[src/rtl/axis_tx_gen_pkg.sv]
// Shared types and helpers for the AXI-Stream frame generator.
package axis_tx_gen_pkg;

    localparam int BYTE_WIDTH = 8;

    typedef enum logic [1:0] {
        IDLE = 2'd0,
        SEND = 2'd1,
        GAP  = 2'd2
    } tx_state_e;

    // Lane mask with the low n bits set; callers truncate to their lane count.
    function automatic logic [63:0] keep_for_bytes(input int n);
        logic [63:0] k;
        k = '0;
        for (int i = 0; i < 64; i++) begin
            k[i] = (i < n);
        end
        return k;
    endfunction

    function automatic int beats_for_len(input int len, input int n);
        return (len + n - 1) / n;
    endfunction

endpackage

[src/rtl/axis_tx_frame_gen.sv]
// Replays a snapshotted byte pattern as AXI-Stream frames with optional
// sequence stamping, inter-frame gap, repeat count and stop request.
module axis_tx_frame_gen
    import axis_tx_gen_pkg::*;
#(
    parameter int TX_BUF_LENGTH  = 64,
    parameter int OUT_DATA_WIDTH = 64,
    parameter int LEN_WIDTH      = $clog2(TX_BUF_LENGTH + 1),
    parameter int GAP_WIDTH      = 16,
    parameter int CNT_WIDTH      = 16,
    parameter int SEQ_BYTES      = 0
) (
    input  logic                                 clk_in,
    input  logic                                 rst_n_in,
    input  logic [TX_BUF_LENGTH*BYTE_WIDTH-1:0]  tx_buf_in,
    input  logic [LEN_WIDTH-1:0]                 cfg_len_in,
    input  logic [GAP_WIDTH-1:0]                 cfg_gap_in,
    input  logic [CNT_WIDTH-1:0]                 cfg_count_in,
    input  logic                                 start_in,
    input  logic                                 stop_in,
    output logic                                 tx_valid_out,
    input  logic                                 tx_ready_in,
    output logic [OUT_DATA_WIDTH-1:0]            tx_data_out,
    output logic [OUT_DATA_WIDTH/BYTE_WIDTH-1:0] tx_keep_out,
    output logic                                 tx_last_out,
    output logic                                 busy_out,
    output logic [CNT_WIDTH-1:0]                 frame_cnt_out,
    output logic [1:0]                           state_dbg_out
);

    localparam int N         = OUT_DATA_WIDTH / BYTE_WIDTH;
    localparam int MAX_BEATS = (TX_BUF_LENGTH + N - 1) / N;
    localparam int PAD_W     = MAX_BEATS * OUT_DATA_WIDTH;
    localparam int BEAT_W    = (MAX_BEATS > 1) ? $clog2(MAX_BEATS) : 1;
    localparam int LANE_W    = $clog2(N + 1);

    tx_state_e              state_q, state_d;
    logic [PAD_W-1:0]       buf_q, buf_d;
    logic [BEAT_W-1:0]      beat_q, beat_d;
    logic [BEAT_W-1:0]      last_beat_q, last_beat_d;
    logic [LANE_W-1:0]      last_bytes_q, last_bytes_d;
    logic [GAP_WIDTH-1:0]   gap_q, gap_d;
    logic [GAP_WIDTH-1:0]   gap_cnt_q, gap_cnt_d;
    logic [CNT_WIDTH-1:0]   count_q, count_d;
    logic [CNT_WIDTH-1:0]   frame_cnt_q, frame_cnt_d;
    logic                   stop_pend_q, stop_pend_d;

    logic                   valid_q, valid_d;
    logic [OUT_DATA_WIDTH-1:0] data_q, data_d;
    logic [N-1:0]           keep_q, keep_d;
    logic                   last_q, last_d;
    logic                   busy_q, busy_d;

    logic                   hs;
    int                     len_eff;
    int                     beats_eff;
    int                     byte_idx;
    logic [OUT_DATA_WIDTH-1:0] beat_word;

    // A beat transfers on a rising edge where valid and ready are both high;
    // once valid is raised, data/keep/last are frozen until that transfer.
    assign hs = valid_q && tx_ready_in;

    always_comb begin
        len_eff = int'(cfg_len_in);
        if (len_eff == 0 || len_eff > TX_BUF_LENGTH) len_eff = TX_BUF_LENGTH;
        if (len_eff < SEQ_BYTES) len_eff = SEQ_BYTES;
        beats_eff = beats_for_len(len_eff, N);
    end

    always_comb begin
        state_d      = state_q;
        buf_d        = buf_q;
        beat_d       = beat_q;
        last_beat_d  = last_beat_q;
        last_bytes_d = last_bytes_q;
        gap_d        = gap_q;
        gap_cnt_d    = gap_cnt_q;
        count_d      = count_q;
        frame_cnt_d  = frame_cnt_q;
        stop_pend_d  = stop_pend_q;
        case (state_q)
            IDLE: begin
                if (start_in) begin
                    state_d      = SEND;
                    buf_d        = PAD_W'(tx_buf_in);
                    beat_d       = '0;
                    last_beat_d  = BEAT_W'(beats_eff - 1);
                    last_bytes_d = LANE_W'(len_eff - (beats_eff - 1) * N);
                    gap_d        = cfg_gap_in;
                    count_d      = cfg_count_in;
                    frame_cnt_d  = '0;
                    stop_pend_d  = 1'b0;
                end
            end
            SEND: begin
                if (stop_in) stop_pend_d = 1'b1;
                if (hs) begin
                    if (beat_q == last_beat_q) begin
                        frame_cnt_d = frame_cnt_q + CNT_WIDTH'(1);
                        beat_d      = '0;
                        if ((count_q != '0 && frame_cnt_d == count_q) || stop_pend_d) begin
                            state_d = IDLE;
                        end else if (gap_q != '0) begin
                            state_d   = GAP;
                            gap_cnt_d = gap_q;
                        end
                    end else begin
                        beat_d = beat_q + BEAT_W'(1);
                    end
                end
            end
            GAP: begin
                if (stop_in) begin
                    state_d = IDLE;
                end else if (gap_cnt_q <= GAP_WIDTH'(1)) begin
                    state_d = SEND;
                end else begin
                    gap_cnt_d = gap_cnt_q - GAP_WIDTH'(1);
                end
            end
            default: state_d = IDLE;
        endcase
    end

    // Outputs are derived from next-state values so the registered beat
    // appears the cycle after start or handshake.
    always_comb begin
        valid_d   = 1'b0;
        data_d    = '0;
        keep_d    = '0;
        last_d    = 1'b0;
        busy_d    = (state_d != IDLE);
        beat_word = '0;
        byte_idx  = 0;
        if (state_d == SEND) begin
            valid_d   = 1'b1;
            beat_word = buf_d[beat_d*OUT_DATA_WIDTH +: OUT_DATA_WIDTH];
            if (beat_d == last_beat_d) begin
                last_d = 1'b1;
                keep_d = N'(keep_for_bytes(int'(last_bytes_d)));
            end else begin
                keep_d = '1;
            end
            for (int j = 0; j < N; j++) begin
                byte_idx = int'(beat_d) * N + j;
                if (byte_idx < SEQ_BYTES) begin
                    data_d[j*BYTE_WIDTH +: BYTE_WIDTH] =
                        BYTE_WIDTH'(frame_cnt_d >> (byte_idx * BYTE_WIDTH));
                end else if (keep_d[j]) begin
                    data_d[j*BYTE_WIDTH +: BYTE_WIDTH] = beat_word[j*BYTE_WIDTH +: BYTE_WIDTH];
                end
            end
        end
    end

    always_ff @(posedge clk_in or negedge rst_n_in) begin
        if (!rst_n_in) begin
            state_q      <= IDLE;
            buf_q        <= '0;
            beat_q       <= '0;
            last_beat_q  <= '0;
            last_bytes_q <= '0;
            gap_q        <= '0;
            gap_cnt_q    <= '0;
            count_q      <= '0;
            frame_cnt_q  <= '0;
            stop_pend_q  <= 1'b0;
            valid_q      <= 1'b0;
            data_q       <= '0;
            keep_q       <= '0;
            last_q       <= 1'b0;
            busy_q       <= 1'b0;
        end else begin
            state_q      <= state_d;
            buf_q        <= buf_d;
            beat_q       <= beat_d;
            last_beat_q  <= last_beat_d;
            last_bytes_q <= last_bytes_d;
            gap_q        <= gap_d;
            gap_cnt_q    <= gap_cnt_d;
            count_q      <= count_d;
            frame_cnt_q  <= frame_cnt_d;
            stop_pend_q  <= stop_pend_d;
            valid_q      <= valid_d;
            data_q       <= data_d;
            keep_q       <= keep_d;
            last_q       <= last_d;
            busy_q       <= busy_d;
        end
    end

    assign tx_valid_out  = valid_q;
    assign tx_data_out   = data_q;
    assign tx_keep_out   = keep_q;
    assign tx_last_out   = last_q;
    assign busy_out      = busy_q;
    assign frame_cnt_out = frame_cnt_q;
    assign state_dbg_out = state_q;

endmodule

[config.mk]
export PLATFORM = asap7
export DESIGN_NAME = axis_tx_frame_gen
export DESIGN_NICKNAME = d
export VERILOG_FILES = /design/src/rtl/axis_tx_gen_pkg.sv /design/src/rtl/axis_tx_frame_gen.sv
export SDC_FILE = /design/constraint.sdc
export NUM_CORES = 2
export LEC_CHECK = 0
export BUFFER_PORTS_ARGS = -buffer_cell BUFx4_ASAP7_75t_R
export CORE_MARGIN = 2
export CORE_UTILIZATION = 58
export CORNER = BC
export DETAILED_ROUTE_END_ITERATION = 12
export PLACE_DENSITY = 0.82
export SLEW_MARGIN = 5
export SYNTH_ARGS = -nofsm -noshare
export SYNTH_HDL_FRONTEND = slang
export SYNTH_SLANG_ARGS = --single-unit
[constraint.sdc]
# times in ps, capacitances in fF
create_clock -name clk_in -period 390 [get_ports clk_in]
set_input_delay 19.5 -clock clk_in [delete_from_list [all_inputs] [get_ports clk_in]]
set_output_delay 19.5 -clock clk_in [all_outputs]
set_load 5 [all_outputs]
### Yosys cells after proc, flatten, opt, wreduce, memory -nomap -nowiden

Cells that the tools add are included.
W data, S select, Z words.

| storage, ports and cells | value |
|---|---|
| register bits after elaboration | 664 |
| output and inout bits | 93 |
| word-level logic and storage cells | 145 |

| operators by class | value |
|---|---|
| add/subtract/negate cells | 15 |
| order comparisons | 19 |
| equality and inequality tests | 13 |
| shift-type cells | 9 |
| muxes and demuxes | 58 |
| bitwise operators | 1 |
| reduce and logical (&&, ||, !) cells | 15 |

Operators by type and width:

| operator | count |
|---|---|
| $mux W512 | 2 |
| $shiftx A512 B10 Y64 | 1 |
| $mux W8 | 19 |
| $mux W16 | 9 |
| $shr A16 B10 Y8 | 7 |
| $mux W64 | 1 |
| $pmux W16 S2 | 2 |
| $lt A7 B1 Y1 const B | 7 |
| $lt A32 B1 Y1 const B | 1 |
| $reduce_bool A16 Y1 | 2 |
| $add A6 B3 Y7 const B | 4 |
| $add A16 B1 Y16 const B | 1 |
| $eq A16 B16 Y1 | 1 |
| $le A16 B1 Y1 const B | 1 |
| $lt A3 B4 Y1 const A | 4 |
| $shr A16 B9 Y8 | 1 |
| $sub A16 B1 Y16 const B | 1 |
| $mux W3 | 5 |
| $add A6 B2 Y7 const B | 2 |
| $mux W2 | 7 |
| $mux W7 | 2 |
| $ne A2 B2 Y1 const B | 7 |
| $sub A8 B1 Y9 const B | 1 |
| $add A7 B4 Y8 const B | 1 |
| 26 further kinds | 41 |

### Logic depth before layout (Yosys ltp)

| logic depth | value |
|---|---|
| word-level depth | 20 |
| depth in mapped cells | 13 |
| depth with buffers taken out | 10 |

### Worst setup path before layout

OpenSTA, ideal clock, no wires.

| timing path | value |
|---|---|
| path type | register to register |
| from | register frame_cnt_q[4] (netlist: frame_cnt_out[4]) |
| to | register data_q[22] (netlist: tx_data_out[22]) |
| setup time | 14.8 ps |
| data arrival time | 305.5 ps |
| slack | 69.7 ps |
| cell stages (with the launch flop) | 13 |
| buffers on the path | 3 |
| cell sequence | DFFASRHQNx1 -> OR4x1 -> BUFx6f -> OR4x1 -> BUFx6f -> OR3x1 -> OA211x2 -> AND5x1 -> AO21x2 -> AO32x1 -> BUFx6f -> INVx8 -> OA211x2 |

| between the ends | value |
|---|---|
| longest elaborated chain between the ends | 10 |
| elaborated cells between the ends (all ways) | 15 |

Ends and longest elaborated chain:

| what | RTL line | source |
|---|---|---|
| from (decl) | axis_tx_frame_gen.sv:45 | `logic [CNT_WIDTH-1:0] frame_cnt_q, frame_cnt_d;` |
| from (signal assigned) | axis_tx_frame_gen.sv:183 | `frame_cnt_q <= frame_cnt_d;` |
| $add A16 B1 Y16 * | axis_tx_frame_gen.sv:100 | `frame_cnt_d = frame_cnt_q + CNT_WIDTH'(1);` |
| $eq A16 B16 Y1 | axis_tx_frame_gen.sv:102 | `if ((count_q != '0 && frame_cnt_d == count_q) \|\| stop_pend_d) begin` |
| $logic_and A1 B1 Y1 | axis_tx_frame_gen.sv:102 |  |
| $logic_or A1 B1 Y1 | axis_tx_frame_gen.sv:102 |  |
| $mux W2 | axis_tx_frame_gen.sv:102 |  |
| $mux W2 | axis_tx_frame_gen.sv:99 | `if (beat_q == last_beat_q) begin` |
| $mux W2 | axis_tx_frame_gen.sv:98 | `if (hs) begin` |
| $pmux W2 S3 | axis_tx_frame_gen.sv:82 | `case (state_q)` |
| $eq A2 B1 Y1 | axis_tx_frame_gen.sv:136 | `if (state_d == SEND) begin` |
| $mux W64 * | axis_tx_frame_gen.sv:136 |  |
| named net data_d[22] | axis_tx_frame_gen.sv:49 | `logic [OUT_DATA_WIDTH-1:0] data_q, data_d;` |
| to (signal assigned) | axis_tx_frame_gen.sv:186 | `data_q <= data_d;` |
| to (decl) | axis_tx_frame_gen.sv:49 |  |

Mark *: on every way through the listed nets, which the timed path passes. The rest lies on a longest branch.
A chain may end at the register's enable or synchronous reset.

### Worst setup path in the final report

| timing path | value |
|---|---|
| from | register state_q[0] (netlist: state_dbg_out[0]) |
| to | register data_q[36] (netlist: tx_data_out[36]) |

| between the ends | value |
|---|---|
| longest elaborated chain between the ends | 8 |
| elaborated cells between the ends (all ways) | 28 |

Ends and longest elaborated chain:

| what | RTL line | source |
|---|---|---|
| from (decl) | axis_tx_frame_gen.sv:37 | `tx_state_e state_q, state_d;` |
| from (signal assigned) | axis_tx_frame_gen.sv:175 | `state_q <= state_d;` |
| parallel branches: the longest is 7 deep, another holds $shiftx A512 B10 Y64 | - |  |
| $mux W64 * | axis_tx_frame_gen.sv:136 |  |
| named net data_d[36] | axis_tx_frame_gen.sv:49 |  |

Mark *: on every way through the listed nets, which the timed path passes. The select of a mux whose other input is x is not followed.

==> results.md <==
Status:
- The run finished with clean final reports.

Floorplanning:
- The die width is 33.3 um.
- Once the floorplan was initialized, standard cells occupied 59.0% of the core.
- The area of the core is 844 um2.
- 649 I/O pins were placed.
- The number of core rows is 107.
- The area enclosed by the die boundary is 1110 um2.
- In this run the vertical extent of the chip is 33.3 um.

GRT:
- The first-pass GRT wire length is 22.4 mm.
- In the global route stage, overall resource usage came out at 15.9%.
- The pin count of the biggest net entering global routing is 99.
- After global routing the overflow that remains totals 0.
- The via count of the first global-routing pass is 38400.

Clocking:
- Buffers inserted to repair hold after CTS numbered 925.
- The total setup buffers inserted after CTS is 0.
- Clock-pin slew was measured on the worst setup and hold paths at 19 ps.
- The number of H-tree branching levels is 2.
- The clock buffer count from CTS is 35.
- The total clock sinks is 663.
- The root buffer cell is BUFx8_ASAP7_75t_R.
- The TritonCTS clock tree is done.
- The deepest clock path buffer count is 3.
- For the worst-skew pair, the clock arrives at the later sink with an insertion delay of 74 ps.

Place:
- The detailed-placement wirelength estimate is 9.76 mm.
- The routability-driven placement congestion ratio is 0.599.
- During placement, the flow inserted port buffers numbering 648.
- The worst-case setup slack after placement is 33.4 ps.

STA:
- The setup skew after layout is 7.79 ps.
- The final setup violation count is 0.
- The number of max-slew violations in the final report is 0.
- Based on the critical path, the design can be clocked at up to 2630 MHz.
- In the finished design, the share of the clock period the worst path needs comes to 97.6%.
- The total count of hold-check failures in the final report is 0.
- The worst pin sits at a relative slew slack of 17.4%.
- The clock period minus final worst setup slack is 380 ps.
- Setup repair after global routing left no endpoint under its margin.
- The pin slew with the least headroom to its limit is 264 ps.
- Setup slack closes at 9.52 ps.
- The total negative slack is 0 ps.

Synthesis:
- The synthesis warning total is 7.
- The synthesized design spends more area on one cell type than any other, namely DFFASRHQNx1_ASAP7_75t_R.
- For this run, the leading register cell type out of synthesis is DFFASRHQNx1_ASAP7_75t_R.
- The top cell type's share of synthesized area is 50.5%.
- Ranked by instance count, the synthesized netlist is headed by DFFASRHQNx1_ASAP7_75t_R, NAND2x1_ASAP7_75t_R, OA21x2_ASAP7_75t_R.
- In the synthesized netlist the async set-or-reset flop fraction comes to 100%.
- The number of unique standard cell types used by synthesis is 39.
- The average cell area after synthesis is 0.157 um2.
- The post-synthesis instance total is 3169.
- Yosys instantiated no cell more often than DFFASRHQNx1_ASAP7_75t_R.
- Of the synthesized area, sequential elements account for 50.5%.
- The post-synthesis instance area is 498 um2.
- The synthesized design contains 663 register bits.
- After synthesis, the cell types taking the most area are DFFASRHQNx1_ASAP7_75t_R, OA21x2_ASAP7_75t_R, NAND2x1_ASAP7_75t_R, AOI211x1_ASAP7_75t_R, AND3x1_ASAP7_75t_R.

Pwr:
- The power per cell area is 24100 nW/um2.
- The peak supply drop is 0.0112 V.
- The static leakage power is 381 nW.

Layout:
- Counting the fill cells in the layout gives 2396.
- Relative to the synthesized area, the layout overhead comes to 46.6%.
- The proportion of layout cells with a drive suffix above 1 is 51.6%.
- The repair_antennas step left the layout with diodes totalling 0.
- The net total in the final layout is 6594.

Setup path:
- The critical-path maximum fanout is 97.
- Among all stages on the critical path, the largest delay is contributed by DFFASRHQNx1_ASAP7_75t_R.
- The worst setup path is captured at a flip-flop.
- The largest single stage delay on the critical path is 63 ps.
- The category of the worst setup path launch point is a flip-flop.
- The worst setup path is of the reg -> reg kind.
- The signal arrival time at the worst endpoint is 435 ps.
- At the worst endpoint, the required time is 445 ps.
- The cell type group with the largest total delay on the critical path is compound AO/OA/AOI/OAI gates.
- Walking the worst path, the cells encountered are INVx2, OA21x2, AO21x2, BUFx6f, AND3x1, AOI211x1, OR3x1, AOI21x1.
- The critical path contains buffers and inverters numbering 2 combined.

Worst hold path:
- The classification of the worst-slack hold path is in -> reg.

Detailed routing:
- The first-pass detailed-route iteration total is 4.
- The post-detailed-routing wire length is 18.8 mm.
- In this run, the number of DRC markers left after iteration 0 of detailed routing was 1634.
- The total vias in the final route is 49100.
- The average wire per standard cell is 2.96 um.
- The DRC violations left is 0.
- The antenna violation net count after detailed routing is 0.
- The via count normalized by instance count is 7.75.

Flow run:
- The number of max-cap violations is 0.
area by class of cell:
| class | count | area [um2] | area share (%) |
|---|---|---|---|
| clock buffers | 51 | 13.5 | 1.85 |
| inverters | 148 | 6.71 | 0.919 |
| tie cells | 663 | 29.0 | 3.97 |
| clock inverters | 10 | 0.846 | 0.116 |
| well taps | 268 | 7.81 | 1.07 |
| flip-flops and latches | 663 | 251 | 34.4 |
| repair buffers | 2451 | 202 | 27.6 |
| multi-input cells | 2076 | 219 | 30.0 |
worst paths after layout:
path	to	from	cells after the start	slack (ps)
max reg2reg	tx_data_out[36]$_DFF_PN0_	state_dbg_out[0]$_DFF_PN0_	8	10
min in group asynchronous	buf_q[423]$_DFF_PN0_	rst_n_in	5	5
max in group asynchronous	buf_q[384]$_DFF_PN0_	rst_n_in	5	310
max	tx_data_out[36]$_DFF_PN0_	state_dbg_out[0]$_DFF_PN0_	8	10
min	buf_q[251]$_DFF_PN0_	tx_buf_in[251]	5	2
min reg2reg	gap_cnt_q[5]$_DFFE_PN0P_	gap_cnt_q[5]$_DFFE_PN0P_	1	42
report_power, final:
part | internal (mW) | switching (mW)
clock | 0.982 | 0.940
combinational | 5.23 | 5.30
sequential | 4.49 | 0.681
total | 10.7 | 6.92
kinds of logic after synthesis:
family / Yosys count / synth area share (%)
AO/OA/AOI/OAI: 980 / 24.0
other: 1 / 0.00879
AND/OR/NAND/NOR: 1065 / 18.9
buffers and inverters: 429 / 5.57
flip-flops: 663 / 50.5
XOR/XNOR: 31 / 0.999
layer usage:
layer | wire (um) | share of wire (%) | vias up | GRT usage, %
M5 | 1100 | 5.9 | 34 | 6.02
M3 | 9610 | 51 | 6600 | 32.1
M4 | 3480 | 19 | 868 | 6.47
M1 | - | - | 16000 | -
M2 | 4550 | 24 | 25600 | 33.8
M6 | 26 | 0.14 | 0 | 0
M7 | 0 | 0 | - | 0
state kept, by name, summed over array words and instances, names as in the netlist, 4 cells and up:
signal	flops
gap_cnt_q	16
buf_q	512
frame_cnt_out	16
tx_keep_out	8
last_bytes_q	4
tx_data_out	64
gap_q	16
count_q	16
cell usage in the layout, fill, tap and decap left out, types with 6 or more instances in the layout:
| cell | n |
|---|---|
| AND2x2_ASAP7_75t_R | 25 |
| OAI22x1_ASAP7_75t_R | 6 |
| XOR2x2_ASAP7_75t_R | 6 |
| AOI211x1_ASAP7_75t_R | 248 |
| TIEHIx1_ASAP7_75t_R | 663 |
| OR4x1_ASAP7_75t_R | 7 |
| OR2x2_ASAP7_75t_R | 7 |
| AO32x1_ASAP7_75t_R | 15 |
| BUFx2_ASAP7_75t_R | 1722 |
| DFFASRHQNx1_ASAP7_75t_R | 663 |
| OA211x2_ASAP7_75t_R | 9 |
| NAND2x1_ASAP7_75t_R | 533 |
| BUFx3_ASAP7_75t_R | 44 |
| BUFx4_ASAP7_75t_R | 647 |
| BUFx16f_ASAP7_75t_R | 32 |
| AND5x1_ASAP7_75t_R | 11 |
| NOR2x1_ASAP7_75t_R | 39 |
| AO22x1_ASAP7_75t_R | 8 |
| AND3x1_ASAP7_75t_R | 273 |
| BUFx6f_ASAP7_75t_R | 38 |
| BUFx8_ASAP7_75t_R | 13 |
| OR3x1_ASAP7_75t_R | 140 |
| OAI21x1_ASAP7_75t_R | 9 |
| XNOR2x2_ASAP7_75t_R | 25 |
| INVx1_ASAP7_75t_R | 143 |
| OA21x2_ASAP7_75t_R | 527 |
| AOI21x1_ASAP7_75t_R | 68 |
| AND4x1_ASAP7_75t_R | 18 |
| AO21x1_ASAP7_75t_R | 76 |
per-stage QoR:
step / power [mW] / hold WS (ps) / cell area (um2) / instances / util, %
after floorplan: 12.2 / 2.60 / 527 / 3831 / -
after global placement: 13.5 / 30.6 / 590 / 4549 / 69.9
after detailed placement: 13.5 / 29.8 / 590 / 4549 / 69.9
after CTS: 16.3 / -36.4 / 672 / 5535 / 79.6
after global routing: 17.9 / -3.55 / 730 / 6330 / 86.5
final: 17.6 / 1.63 / 730 / 6330 / 86.5
worst reg2reg max path, stage delays in order (launching register included):
cell	delay (ps)
DFFASRHQNx1_ASAP7_75t_R	63
INVx2_ASAP7_75t_R	24
OA21x2_ASAP7_75t_R	27
AO21x2_ASAP7_75t_R	41
BUFx6f_ASAP7_75t_R	35
AND3x1_ASAP7_75t_R	123
AOI211x1_ASAP7_75t_R	11
OR3x1_ASAP7_75t_R	30
AOI21x1_ASAP7_75t_R	10
No activity file was read; power rests on OpenSTA's default activity.
